===== src/rtl/alu_sequencer_if.sv =====
// rtl/alu_sequencer_if.sv - request/result handshakes and ALU control bundle for alu_sequencer
// Purpose: carries the request handshake, the result handshake and the
// operand/control bus to the external 16-bit combinational ALU.
// Ports (signals):
//   in_valid/in_ready/in_op[2:0]/in_a[15:0]/in_b[15:0] : request handshake
//   out_valid/out_ready/out_result[15:0]/out_flags[3:0] : result handshake, flags {C,Z,N,V}
//   alu_a/alu_b[15:0], alu_ci/alu_nb/alu_ic/alu_zb      : ALU operands and controls
//   alu_out[15:0], alu_co                               : ALU sum and carry-out
// Modports: master = requester/consumer/ALU side, slave = the sequencer.
interface alu_sequencer_if;
    logic        in_valid;
    logic        in_ready;
    logic [2:0]  in_op;
    logic [15:0] in_a;
    logic [15:0] in_b;
    logic        out_valid;
    logic        out_ready;
    logic [15:0] out_result;
    logic [3:0]  out_flags;
    logic [15:0] alu_a;
    logic [15:0] alu_b;
    logic        alu_ci;
    logic        alu_nb;
    logic        alu_ic;
    logic        alu_zb;
    logic [15:0] alu_out;
    logic        alu_co;

    modport master (
        output in_valid, in_op, in_a, in_b, out_ready, alu_out, alu_co,
        input  in_ready, out_valid, out_result, out_flags,
               alu_a, alu_b, alu_ci, alu_nb, alu_ic, alu_zb
    );

    modport slave (
        input  in_valid, in_op, in_a, in_b, out_ready, alu_out, alu_co,
        output in_ready, out_valid, out_result, out_flags,
               alu_a, alu_b, alu_ci, alu_nb, alu_ic, alu_zb
    );
endinterface


===== src/rtl/alu_sequencer.sv =====
// rtl/alu_sequencer.sv - operand issue and result capture stage around a 16-bit ALU
// Purpose: accepts one opcode plus operands, drives the external ALU, and
// registers the result and a persistent {C,Z,N,V} flag set. Opcode 7 is a
// 16-iteration shift-add multiply when ALU_SEQ_MUL_EN is defined, otherwise
// a one-cycle pass-through of operand a.
// Ports:
//   clk : clock, rising edge
//   rst : asynchronous active-high reset
//   bus : alu_sequencer_if.slave (request, result and ALU buses)
// Build option: ALU_SEQ_MUL_EN enables the multiply state, counter and shifters.
module alu_sequencer (
    input logic            clk,
    input logic            rst,
    alu_sequencer_if.slave bus
);
    typedef enum logic [1:0] {S_IDLE, S_EXEC, S_MUL, S_DONE} state_t;

    localparam logic [2:0] OP_ADD = 3'd0;
    localparam logic [2:0] OP_ADC = 3'd1;
    localparam logic [2:0] OP_SUB = 3'd2;
    localparam logic [2:0] OP_SBB = 3'd3;
    localparam logic [2:0] OP_INC = 3'd4;
    localparam logic [2:0] OP_DEC = 3'd5;
    localparam logic [2:0] OP_XOR = 3'd6;
    localparam logic [2:0] OP_MUL = 3'd7;

    state_t      r_state;
    state_t      w_state_next;
    logic [2:0]  r_op;
    logic [15:0] r_a;
    logic [15:0] r_b;
    logic [15:0] r_result;
    logic [3:0]  r_flags;

    logic [15:0] w_alu_a;
    logic [15:0] w_alu_b;
    logic        w_ci;
    logic        w_nb;
    logic        w_ic;
    logic        w_zb;
    logic        w_accept;
    logic        w_arith;
    logic        w_y15;
    logic        w_v;
    logic        w_z;
    logic [3:0]  w_exec_flags;

`ifdef ALU_SEQ_MUL_EN
    // r_a doubles as the shifting multiplicand and r_b as the shifting multiplier.
    logic [3:0]  r_cnt;
    logic [15:0] r_acc;
`endif

    assign w_accept = bus.in_valid && (r_state == S_IDLE);

    always_ff @(posedge clk or posedge rst) begin
        if (rst) begin
            r_state <= S_IDLE;
        end else begin
            r_state <= w_state_next;
        end
    end

    always_comb begin
        w_state_next = r_state;
        w_alu_a      = 16'h0000;
        w_alu_b      = 16'h0000;
        w_ci         = 1'b0;
        w_nb         = 1'b0;
        w_ic         = 1'b0;
        w_zb         = 1'b0;
        case (r_state)
            S_IDLE: begin
                if (bus.in_valid) begin
`ifdef ALU_SEQ_MUL_EN
                    w_state_next = (bus.in_op == OP_MUL) ? S_MUL : S_EXEC;
`else
                    w_state_next = S_EXEC;
`endif
                end
            end
            S_EXEC: begin
                w_state_next = S_DONE;
                w_alu_a      = r_a;
                w_alu_b      = r_b;
                case (r_op)
                    OP_ADD: ;
                    OP_ADC: w_ci = r_flags[3];
                    OP_SUB: begin w_ci = 1'b1; w_nb = 1'b1; end
                    OP_SBB: begin w_ci = r_flags[3]; w_nb = 1'b1; end
                    OP_INC: begin w_ci = 1'b1; w_zb = 1'b1; end
                    OP_DEC: begin w_nb = 1'b1; w_zb = 1'b1; end
                    OP_XOR: w_ic = 1'b1;
                    default: begin w_ic = 1'b1; w_zb = 1'b1; end  // pass-through of a
                endcase
            end
            S_MUL: begin
`ifdef ALU_SEQ_MUL_EN
                w_alu_a = r_acc;
                w_alu_b = r_a;
                // Multiplier bit clear: pass acc through unchanged (a ^ 0).
                if (!r_b[0]) begin
                    w_ic = 1'b1;
                    w_zb = 1'b1;
                end
                if (r_cnt == 4'd15) begin
                    w_state_next = S_DONE;
                end
`else
                w_state_next = S_IDLE;
`endif
            end
            S_DONE: begin
                if (bus.out_ready) begin
                    w_state_next = S_IDLE;
                end
            end
            default: w_state_next = S_IDLE;
        endcase
    end

    // Overflow uses the effective b sign after zeroing/inversion, so it covers
    // SUB/SBB/DEC with the same expression as ADD.
    assign w_y15        = (r_b[15] & ~w_zb) ^ w_nb;
    assign w_v          = (r_a[15] == w_y15) && (bus.alu_out[15] != r_a[15]);
    assign w_arith      = (r_op <= OP_DEC);
    assign w_z          = (bus.alu_out == 16'h0000);
    assign w_exec_flags = {w_arith & bus.alu_co, w_z, bus.alu_out[15], w_arith & w_v};

    always_ff @(posedge clk or posedge rst) begin
        if (rst) begin
            r_op     <= 3'd0;
            r_a      <= 16'h0000;
            r_b      <= 16'h0000;
            r_result <= 16'h0000;
            r_flags  <= 4'h0;
`ifdef ALU_SEQ_MUL_EN
            r_cnt    <= 4'd0;
            r_acc    <= 16'h0000;
`endif
        end else begin
            case (r_state)
                S_IDLE: begin
                    if (w_accept) begin
                        r_op <= bus.in_op;
                        r_a  <= bus.in_a;
                        r_b  <= bus.in_b;
`ifdef ALU_SEQ_MUL_EN
                        r_cnt <= 4'd0;
                        r_acc <= 16'h0000;
`endif
                    end
                end
                S_EXEC: begin
                    r_result <= bus.alu_out;
                    r_flags  <= w_exec_flags;
                end
`ifdef ALU_SEQ_MUL_EN
                S_MUL: begin
                    r_acc <= bus.alu_out;
                    r_a   <= {r_a[14:0], 1'b0};
                    r_b   <= {1'b0, r_b[15:1]};
                    r_cnt <= r_cnt + 4'd1;
                    if (r_cnt == 4'd15) begin
                        r_result <= bus.alu_out;
                        r_flags  <= {1'b0, w_z, bus.alu_out[15], 1'b0};
                    end
                end
`endif
                default: ;
            endcase
        end
    end

    assign bus.in_ready   = (r_state == S_IDLE);
    assign bus.out_valid  = (r_state == S_DONE);
    assign bus.out_result = r_result;
    assign bus.out_flags  = r_flags;
    assign bus.alu_a      = w_alu_a;
    assign bus.alu_b      = w_alu_b;
    assign bus.alu_ci     = w_ci;
    assign bus.alu_nb     = w_nb;
    assign bus.alu_ic     = w_ic;
    assign bus.alu_zb     = w_zb;
endmodule

===== src/flat_wrapper.sv =====
// flat-port wrapper written by rule: the top's interface ports become plain ports
module alu_sequencer_flat 
  (clk, rst, bus_in_valid, bus_in_op, bus_in_a, bus_in_b, bus_out_ready, bus_alu_out, bus_alu_co, bus_in_ready, bus_out_valid, bus_out_result, bus_out_flags, bus_alu_a, bus_alu_b, bus_alu_ci, bus_alu_nb, bus_alu_ic, bus_alu_zb);
  alu_sequencer_if bus_i ();
  input logic clk;
  input logic rst;
  input wire logic [$bits(bus_i.in_valid)-1:0] bus_in_valid;
  input wire logic [$bits(bus_i.in_op)-1:0] bus_in_op;
  input wire logic [$bits(bus_i.in_a)-1:0] bus_in_a;
  input wire logic [$bits(bus_i.in_b)-1:0] bus_in_b;
  input wire logic [$bits(bus_i.out_ready)-1:0] bus_out_ready;
  input wire logic [$bits(bus_i.alu_out)-1:0] bus_alu_out;
  input wire logic [$bits(bus_i.alu_co)-1:0] bus_alu_co;
  output wire logic [$bits(bus_i.in_ready)-1:0] bus_in_ready;
  output wire logic [$bits(bus_i.out_valid)-1:0] bus_out_valid;
  output wire logic [$bits(bus_i.out_result)-1:0] bus_out_result;
  output wire logic [$bits(bus_i.out_flags)-1:0] bus_out_flags;
  output wire logic [$bits(bus_i.alu_a)-1:0] bus_alu_a;
  output wire logic [$bits(bus_i.alu_b)-1:0] bus_alu_b;
  output wire logic [$bits(bus_i.alu_ci)-1:0] bus_alu_ci;
  output wire logic [$bits(bus_i.alu_nb)-1:0] bus_alu_nb;
  output wire logic [$bits(bus_i.alu_ic)-1:0] bus_alu_ic;
  output wire logic [$bits(bus_i.alu_zb)-1:0] bus_alu_zb;
  assign bus_i.in_valid = bus_in_valid;
  assign bus_i.in_op = bus_in_op;
  assign bus_i.in_a = bus_in_a;
  assign bus_i.in_b = bus_in_b;
  assign bus_i.out_ready = bus_out_ready;
  assign bus_i.alu_out = bus_alu_out;
  assign bus_i.alu_co = bus_alu_co;
  assign bus_in_ready = bus_i.in_ready;
  assign bus_out_valid = bus_i.out_valid;
  assign bus_out_result = bus_i.out_result;
  assign bus_out_flags = bus_i.out_flags;
  assign bus_alu_a = bus_i.alu_a;
  assign bus_alu_b = bus_i.alu_b;
  assign bus_alu_ci = bus_i.alu_ci;
  assign bus_alu_nb = bus_i.alu_nb;
  assign bus_alu_ic = bus_i.alu_ic;
  assign bus_alu_zb = bus_i.alu_zb;
  alu_sequencer u_core (.clk(clk), .rst(rst), .bus(bus_i));
endmodule

===== config.mk =====
export PLATFORM = asap7
export DESIGN_NAME = alu_sequencer_flat
export DESIGN_NICKNAME = d
export VERILOG_FILES = /design/src/rtl/alu_sequencer_if.sv /design/src/rtl/alu_sequencer.sv /design/src/flat_wrapper.sv
export SDC_FILE = /design/constraint.sdc
export NUM_CORES = 1
export LEC_CHECK = 0
export BUFFER_PORTS_ARGS = -buffer_cell BUFx2_ASAP7_75t_R
export CAP_MARGIN = 25
export CORE_UTILIZATION = 45
export CORNER = WC
export CTS_CLUSTER_DIAMETER = 15
export CTS_CLUSTER_SIZE = 40
export DETAILED_ROUTE_END_ITERATION = 7
export PLACE_DENSITY = 0.74
export SKIP_CTS_REPAIR_TIMING = 1
export SYNTH_ARGS = -nofsm -noshare
export SYNTH_HDL_FRONTEND = slang
export SYNTH_SLANG_ARGS = --single-unit

===== constraint.sdc =====
# times in ps, capacitances in fF
create_clock -name clk -period 1030 [get_ports clk]
set_input_delay 51.5 -clock clk [delete_from_list [all_inputs] [get_ports clk]]
set_output_delay 51.5 -clock clk [all_outputs]
set_load 0.5 [all_outputs]

# Word level (Yosys, flattened, before mapping)
# Index checks and enable logic that the tools add are counted.
[classes]
n_mux = 13
multipliers = 0
reduce_logical = 12
n_eq_ne = 13
order_cmp = 1
bitwise_logic = 5
shift = 0
div_mod_pow = 0
n_addsub = 0
[op_table]
columns = ["op", "n"]
rows = [
  ["$mux 16", 2],
  ["$logic_not 16->1", 1],
  ["$eq 3x3->1 const B", 3],
  ["$pmux 2 s4", 1],
  ["$mux 1", 7],
  ["$eq 3x2->1 const B", 2],
  ["$reduce_or 6->1", 1],
  ["$reduce_or 5->1", 1],
  ["$eq 2x2->1 const B", 2],
  ["$mux 2", 2],
  ["$ne 2x2->1 const B", 2],
  ["$reduce_and 2->1", 2],
  ["$reduce_or 2->1", 2],
  ["$and 1x1->1", 3],
  ["$eq 3x1->1 const B", 1],
  ["$le 3x3->1 const B", 1],
  ["$logic_not 3->1", 1],
  ["$reduce_or 3->1", 1],
  ["$eq 2x1->1 const B", 1],
  ["$logic_and 1x1->1", 2],
  ["$logic_not 2->1", 1],
  ["$pmux 1 s2", 1],
  ["$eq 1x1->1", 1],
  ["$ne 1x1->1", 1],
  ["other kinds (2)", 2],
]
[totals]
register_bits = 57
inputBits = 56
mem_count = 0
latchBits = 0
elab_cells = 50
ramBits = 0
rom_bits = 0
output_inout_bits = 58

# Depth between registers and ports, before layout
# Gate-level depths: netlist of run 1.
[logic_depth]
depth_word = 10
ltp_mapped = 7

# Least setup slack after synthesis of run 1
# Ideal clock, no wire load.
[synth_path]
path_type = "reg2reg"
from = "register u_core.r_state[1]"
to = "register u_core.r_op[0]"
path_stages_with_launch = 8
slack_ps = 682.7
arrival_time_ps = 313.2
path_buffers = 3
cell_sequence = "DFFASRHQNx1 BUFx6f INVx2 OR3x1 BUFx3 BUFx3 NAND2x1 OA21x2"
[synth_between]
elab_chain_len = 3
[synth_lines]
columns = ["item", "line", "text"]
rows = [
  ["start: declaration", "alu_sequencer.sv:27", "state_t r_state;"],
  ["start signal: assignment", "alu_sequencer.sv:60", "r_state <= w_state_next;"],
  ["$logic_not 2->1 (*)", "alu_sequencer.sv:54, alu_sequencer.sv:142", ""],
  ["$logic_and 1x1->1", "alu_sequencer.sv:54", "assign w_accept = bus.in_valid && (r_state == S_IDLE);"],
  ["$reduce_and 2->1 (no source line) (*)", "--", ""],
  ["end signal: assignment", "alu_sequencer.sv:145", "r_op <= bus.in_op;"],
  ["end: declaration", "alu_sequencer.sv:29", "logic [2:0] r_op;"],
]
# Mark *: on every way between the ends. The rest lies on a longest branch, timed or not.
# A chain may end at the register's enable or synchronous reset.

# Worst setup path in the final report of run 1
[layout_path]
from = "register u_core.r_state[0]"
to = "output port bus_alu_a[8]"
[layout_between]
elab_chain_len = 2
[layout_lines]
columns = ["item", "line", "text"]
rows = [
  ["$eq 2x1->1", "alu_sequencer.sv:72", "case (r_state)"],
  ["$mux 16", "alu_sequencer.sv:72", ""],
  ["end: declaration", "flat_wrapper.sv:18", "output wire logic [$bits(bus_i.alu_a)-1:0] bus_alu_a;"],
]
# Every way passes these cells.

==> impl_results.md, run 1 <==
* Pint at 0.000172 W
* Post-route design area at 55.4 um^2
* RSZ-0062 raised after global routing: false
* Hold WC Path Type: input pin to register
* Final worst-path cycle share at 73.6%
* Wire length per cell at 1.56 um
* Final min period at 758 ps
* Drt first pass iters at 2
* Initial Util at 46.7%
* Slew Viols, Final at 0
* LEAKAGE at 523 nW
* Nets@finish at 530
* First-pass GRT wire length at 1310 um
* Largest net degree at the start of global routing at 71
* Net Switching at 0.0000952 W
* Crit Path Category: register to primary output
* Clock Power Share at 8.6%
* PwrDens at 4830 mW/mm^2
* Port Buf Inserts at 113
* Sequential-to-total area share from yosys stat at 52.4%
* WP data required at 979 ps
* Final hold violations at 0
* VDD IR max at 1.42 mV
* Clock sink count at 56
* Bufs on Longest Clock Path at 2
* Share of cells above drive strength 1 at 48.8%
* Grt total ovfl at 0
* Hold Slack at 5.02 ps
* Die ar. at 132 um^2
* Crit path DAT at 706 ps
* Clock latency on the worst-skew pair at 86 ps
* Most frequent cells in the layout: BUFx2, DFFASRHQNx1, TIEHIx1
* Filler Cell Count at 470
* Syn avg cell area at 0.148 um^2
* Sw frac at 35.5%
* DRT iter0 DRCs at 72
* Netlist cell types at 27
* Synth Register Bits at 56
* Routability cong. at 0.543
* Site Rows at 34
* FF/Latch Area at 21.2 um^2
* Routed Antenna Nets at 0
* Multi-input logic area at 16.0 um^2
* Commonest non-fill, non-tap cell in the layout: BUFx2
* Final setup fails at 0
* Rel. slew slack at 19.9%
* Synth async-reset ratio at 100%
* Startpoint types: register
* Routed WL at 846 um
* Placed cell area at 51.3 um^2
* Final HPWL DP at 614 um
* Main synth FF type: DFFASRHQNx1
* DR vias/cell at 5.80
* Clk_skew at 9.35 ps
* Drc violations at 0
* Comb pwr share at 50.6%
* Netlist Area Pre-Place at 40.5 um^2
* Worst Setup End Kind: primary output
* CP Max Fanout at 26
* Ys Warns at 1
* Outcome: finished, final reports clean
* TritonCTS buffer count at 5
* Chip Height at 11.5 um
* Clk pin slew, worst setup/hold paths at 74 ps
* Actual slew at the worst max-slew pin at 256 ps
* CTS H-tree lvls at 2
* Max cap viols at 0
* Vias in the first global route at 2798
* Power Total at 0.000268 W
* Total GRT Usage at 7.43%
* Reg power frac at 40.8%
* Core area at 86.8 um^2
* Fmax at 1.32 GHz
* CTS root buf: BUFx2
* Inserted Diodes at 0
* Vias after detailed routing at 3151
* Post-Synthesis Cells at 273
* Fin Setup TNS at 0 ps
* Die W at 11.5 um
* Area grow syn2layout at 36.8%
* # IOs at 114
* CTS tree: done
==> routing by layer <==
| layer | track usage [%] | wire length, um |
|---|---|---|
| M7 | 0 | 0 |
| M6 | 0 | 0 |
| M5 | 2.95 | 46 |
| M4 | 4.09 | 99 |
| M3 | 12.8 | 371 |
| M2 | 17.3 | 328 |
==> cells by family after synthesis <==
logic type / Yosys count / synth area share [%]
buf+inv: 50 / 8.02
simple gates: 101 / 22.3
xor+xnor: 1 / 0.396
flops: 56 / 52.4
other cells: 1 / 0.108
compound gates: 64 / 16.8
==> cells in the mapped netlist, types with 2 or more instances <==
cell         instances  share of area (%)
DFFASRHQNx1         56                 52
OR4x1                4                1.0
AO21x1               3               0.65
AOI21x1              2               0.58
BUFx6f               3                1.1
NOR2x1              34                7.3
BUFx3                2               0.43
BUFx4f               3               0.86
NAND2x1             37                8.0
OA211x2              3               0.86
OA21x2              52                 13
BUFx2               15                2.7
OR3x1               18                3.9
INVx1               26                2.8
AND3x1               3               0.65
==> power groups by stage <==
stage | registers [W] | clock network (W) | logic [W]
4_1_cts | 0.000109 | 0.0000233 | 0.000134
2_1_floorplan | 0.000103 | 0 | 0.000107
6_report | 0.000109 | 0.0000230 | 0.000136
3_3_place_gp | 0.000111 | 0 | 0.000132
5_1_grt | 0.000111 | 0.0000247 | 0.000144
3_5_place_dp | 0.000111 | 0 | 0.000134
==> metrics by stage <==
stage               util [%]  std cells  setup slack, ps
floorplan                  -        328              683
global placement        59.2        488              398
detailed placement      59.2        488              386
CTS                     60.0        496              272
global route            63.9        543              234
finish                  63.9        543              272
==> cell type report <==
type	count	area share (%)
clock inverter	1	0.158
sequential	56	38.3
tap	68	3.58
timing repair buffer	162	21.4
inverter	27	2.21
clock buffer	7	1.10
tie	56	4.42
multi-input combinational	166	28.9
==> flip-flops by register name, summed over array words and instances, names as in the netlist <==
signal / flops
u_core.r_a: 16
u_core.r_b: 16
u_core.bus.out_result: 15
u_core.bus.out_flags: 4
u_core.r_op: 3
u_core.r_state: 2
==> worst max-delay path, stage by stage, from the launching register on <==
cell and delay [ps]:
DFFASRHQNx1 189, INVx1 70, NAND2x1 112, BUFx2 150, NOR2x1 48, BUFx2 40
==> final timing paths <==
path	from	endpoint	slack [ps]	cells after the start
setup / recovery	u_core.r_state[0]	bus_alu_a[8]	272	5
hold / removal	bus_alu_out[13]	u_core.bus.out_flags[2]	5	4
setup reg to reg	u_core.r_state[0]	u_core.bus.out_flags[0]	388	6
hold reg to reg	u_core.bus.out_flags[2]	u_core.bus.out_flags[2]	84	1
max in group asynchronous	rst	u_core.r_a[15]	945	2
min in group asynchronous	rst	u_core.r_b[12]	9	2
No activity file was read; power rests on OpenSTA's default activity.
==> run 2, diff against run 1 <==
Clock period 1030 ps to 727 ps, I/O delays scaled along.
==> impl_results.md, run 2 (synthesis gave the netlist of run 1 again) <==
* Port Buf Inserts at 113 (unchanged)
* Drc violations at 0 (unchanged)
* # IOs at 114 (unchanged)
* Final min period at 533 ps
* Crit-path cells: NAND2x1 -> BUFx3 -> NOR2x1 -> BUFx2 (was INVx1 -> NAND2x1 -> BUFx2 -> NOR2x1 -> BUFx2)
* Commonest non-fill, non-tap cell in the layout: BUFx2 (unchanged)
* Total GRT Usage at 7.60% (was 7.43%)
* WP data required at 691 ps (was 979 ps)
* Outcome: complete, but fails checks (was finished, final reports clean)
* Failing checks: hold timing
* CTS root buf: BUFx2 (unchanged)
* Vias after detailed routing at 3333 (was 3151)
* Chip Height at 11.5 um (unchanged)
* Startpoint types: register (unchanged)
* Hold WC Path Type: input pin to asynchronous set/reset pin (was input pin to register)
* DR vias/cell at 5.73 (was 5.80)
* CTS H-tree lvls at 2 (unchanged)
* Fmax at 1.88 GHz
* Grt total ovfl at 0 (unchanged)
* PwrDens at 6610 mW/mm^2 (was 4830 mW/mm^2)
* Final setup fails at 0 (unchanged)
* Clock latency on the worst-skew pair at 86 ps (about the same)
* Final hold violations at 8 (was 0)
* Worst Setup End Kind: primary output (unchanged)
* Site Rows at 34 (unchanged)
* Slew Viols, Final at 0 (unchanged)
* Bufs on Longest Clock Path at 2 (unchanged)
* FF/Latch Area at 21.2 um^2 (unchanged)
* Placed Cells at 489 (was 488)
* LEAKAGE at 562 nW (was 523 nW)
* Fin Setup TNS at 0 ps (unchanged)
* CP peak stage delay at 147 ps (was 189 ps)
* Hold Slack at -4.24 ps (was 5.02 ps)
* Share of cells above drive strength 1 at 52.7% (was 48.8%)
* Initial Util at 46.7% (unchanged)
* CP max-delay cell: DFFASRHQNx1 (unchanged)
* Routed WL at 898 um (was 846 um)
* Wire length per cell at 1.54 um (was 1.56 um)
* Die ar. at 132 um^2 (unchanged)
* Die W at 11.5 um (unchanged)
* Critical path depth at 4 (was 5)
* Most frequent cells in the layout: BUFx2, DFFASRHQNx1, TIEHIx1 (unchanged)
* Vias in the first global route at 2882 (was 2798)
* CP top delay family: flip-flops (was buffers and inverters)
* Filler Cell Count at 476 (was 470)
* DRT iter0 DRCs at 103 (was 72)
* CTS tree: done (unchanged)
* Final worst-path cycle share at 73.3%
* Final HPWL DP at 616 um (was 614 um)
* Non-filler cells, final at 582 (was 543)
* Sum of buffers and inverters on the critical path at 2 (was 3)
* Crit path DAT at 497 ps (was 706 ps)
* Actual slew at the worst max-slew pin at 261 ps (was 256 ps)
* Clk_skew at 9.06 ps (was 9.35 ps)
* First-pass GRT wire length at 1330 um (was 1310 um)
* Nets@finish at 569 (was 530)
* Drt first pass iters at 3 (was 2)
* Inserted Diodes at 0 (unchanged)
* Routed Antenna Nets at 0 (unchanged)
* Clk pin slew, worst setup/hold paths at 75 ps (was 74 ps)
* Routability cong. at 0.527 (was 0.543)
* RSZ-0062 raised after global routing: false (unchanged)
* Largest net degree at the start of global routing at 71 (unchanged)
* Core area at 86.8 um^2 (unchanged)
* TritonCTS buffer count at 5 (unchanged)
* Worst reg-to-reg path cell count at 5 (was 6)
* Clock sink count at 56 (unchanged)
* Area grow syn2layout at 43.9% (was 36.8%)
* VDD IR max at 2.40 mV (was 1.42 mV)
* Max cap viols at 0 (unchanged)
* Utilization after layout at 67.2% (was 63.9%)
* CP Max Fanout at 37 (was 26)
* Crit Path Category: register to primary output (unchanged)
* Multi-input logic area at 16.0 um^2 (unchanged)
* Rel. slew slack at 18.4% (was 19.9%)
==> run 2: final timing paths <==
path | to | slack, ps | from
max | bus_alu_b[8] | 194 | u_core.r_state[1]
min | u_core.bus.out_result[7] | -4 | rst
max reg2reg | u_core.r_b[9] | 237 | u_core.r_state[1]
min reg2reg | u_core.bus.out_flags[2] | 78 | u_core.bus.out_flags[2]
max in group asynchronous | u_core.r_a[0] | 655 | rst
min in group clk | u_core.bus.out_result[3] | 6 | bus_alu_out[3]
==> run 2: cell type report <==
cell class              instances  share of cell area [%]
inverters                      27                    2.10
multi-input cells             166                    27.4
tie cells                      56                    4.20
flip-flops and latches         56                    36.4
repair buffers                201                    25.2
well taps                      68                    3.40
clock inverters                 1                   0.125
clock buffers                   7                    1.10
==> run 2: metrics by stage <==
stage	instance area (um^2)	power [W]	worst slack [ps]	hold WS [ps]
floorplan	42.9	0.000297	380	31.6
global placement	51.4	0.000344	274	59.4
detailed placement	51.4	0.000347	267	59.6
CTS	52.1	0.000379	205	-52.2
global route	58.3	0.000402	176	-5.34
finish	58.3	0.000385	194	-4.24
==> run 2: metal layers <==
layer  routed length (um)  share of wire, %  GRT usage [%]  vias to the layer above
M3                    425                47           13.5                      220
M4                     85               9.5           3.58                       50
M1                      -                 -              -                     1297
M5                     39               4.3           2.61                        0
M6                      0                 0              0                        0
M7                      0                 0              0                        -
M2                    348                39           18.1                     1766
==> run 2: where the power goes <==
part / internal, W / switching (W) / total (W)
Sequential: 0.000125 / 0.0000272 / 0.000152
Clock: 0.0000117 / 0.0000211 / 0.0000328
Combinational: 0.000112 / 0.0000884 / 0.000201
Total: 0.000248 / 0.000137 / 0.000385
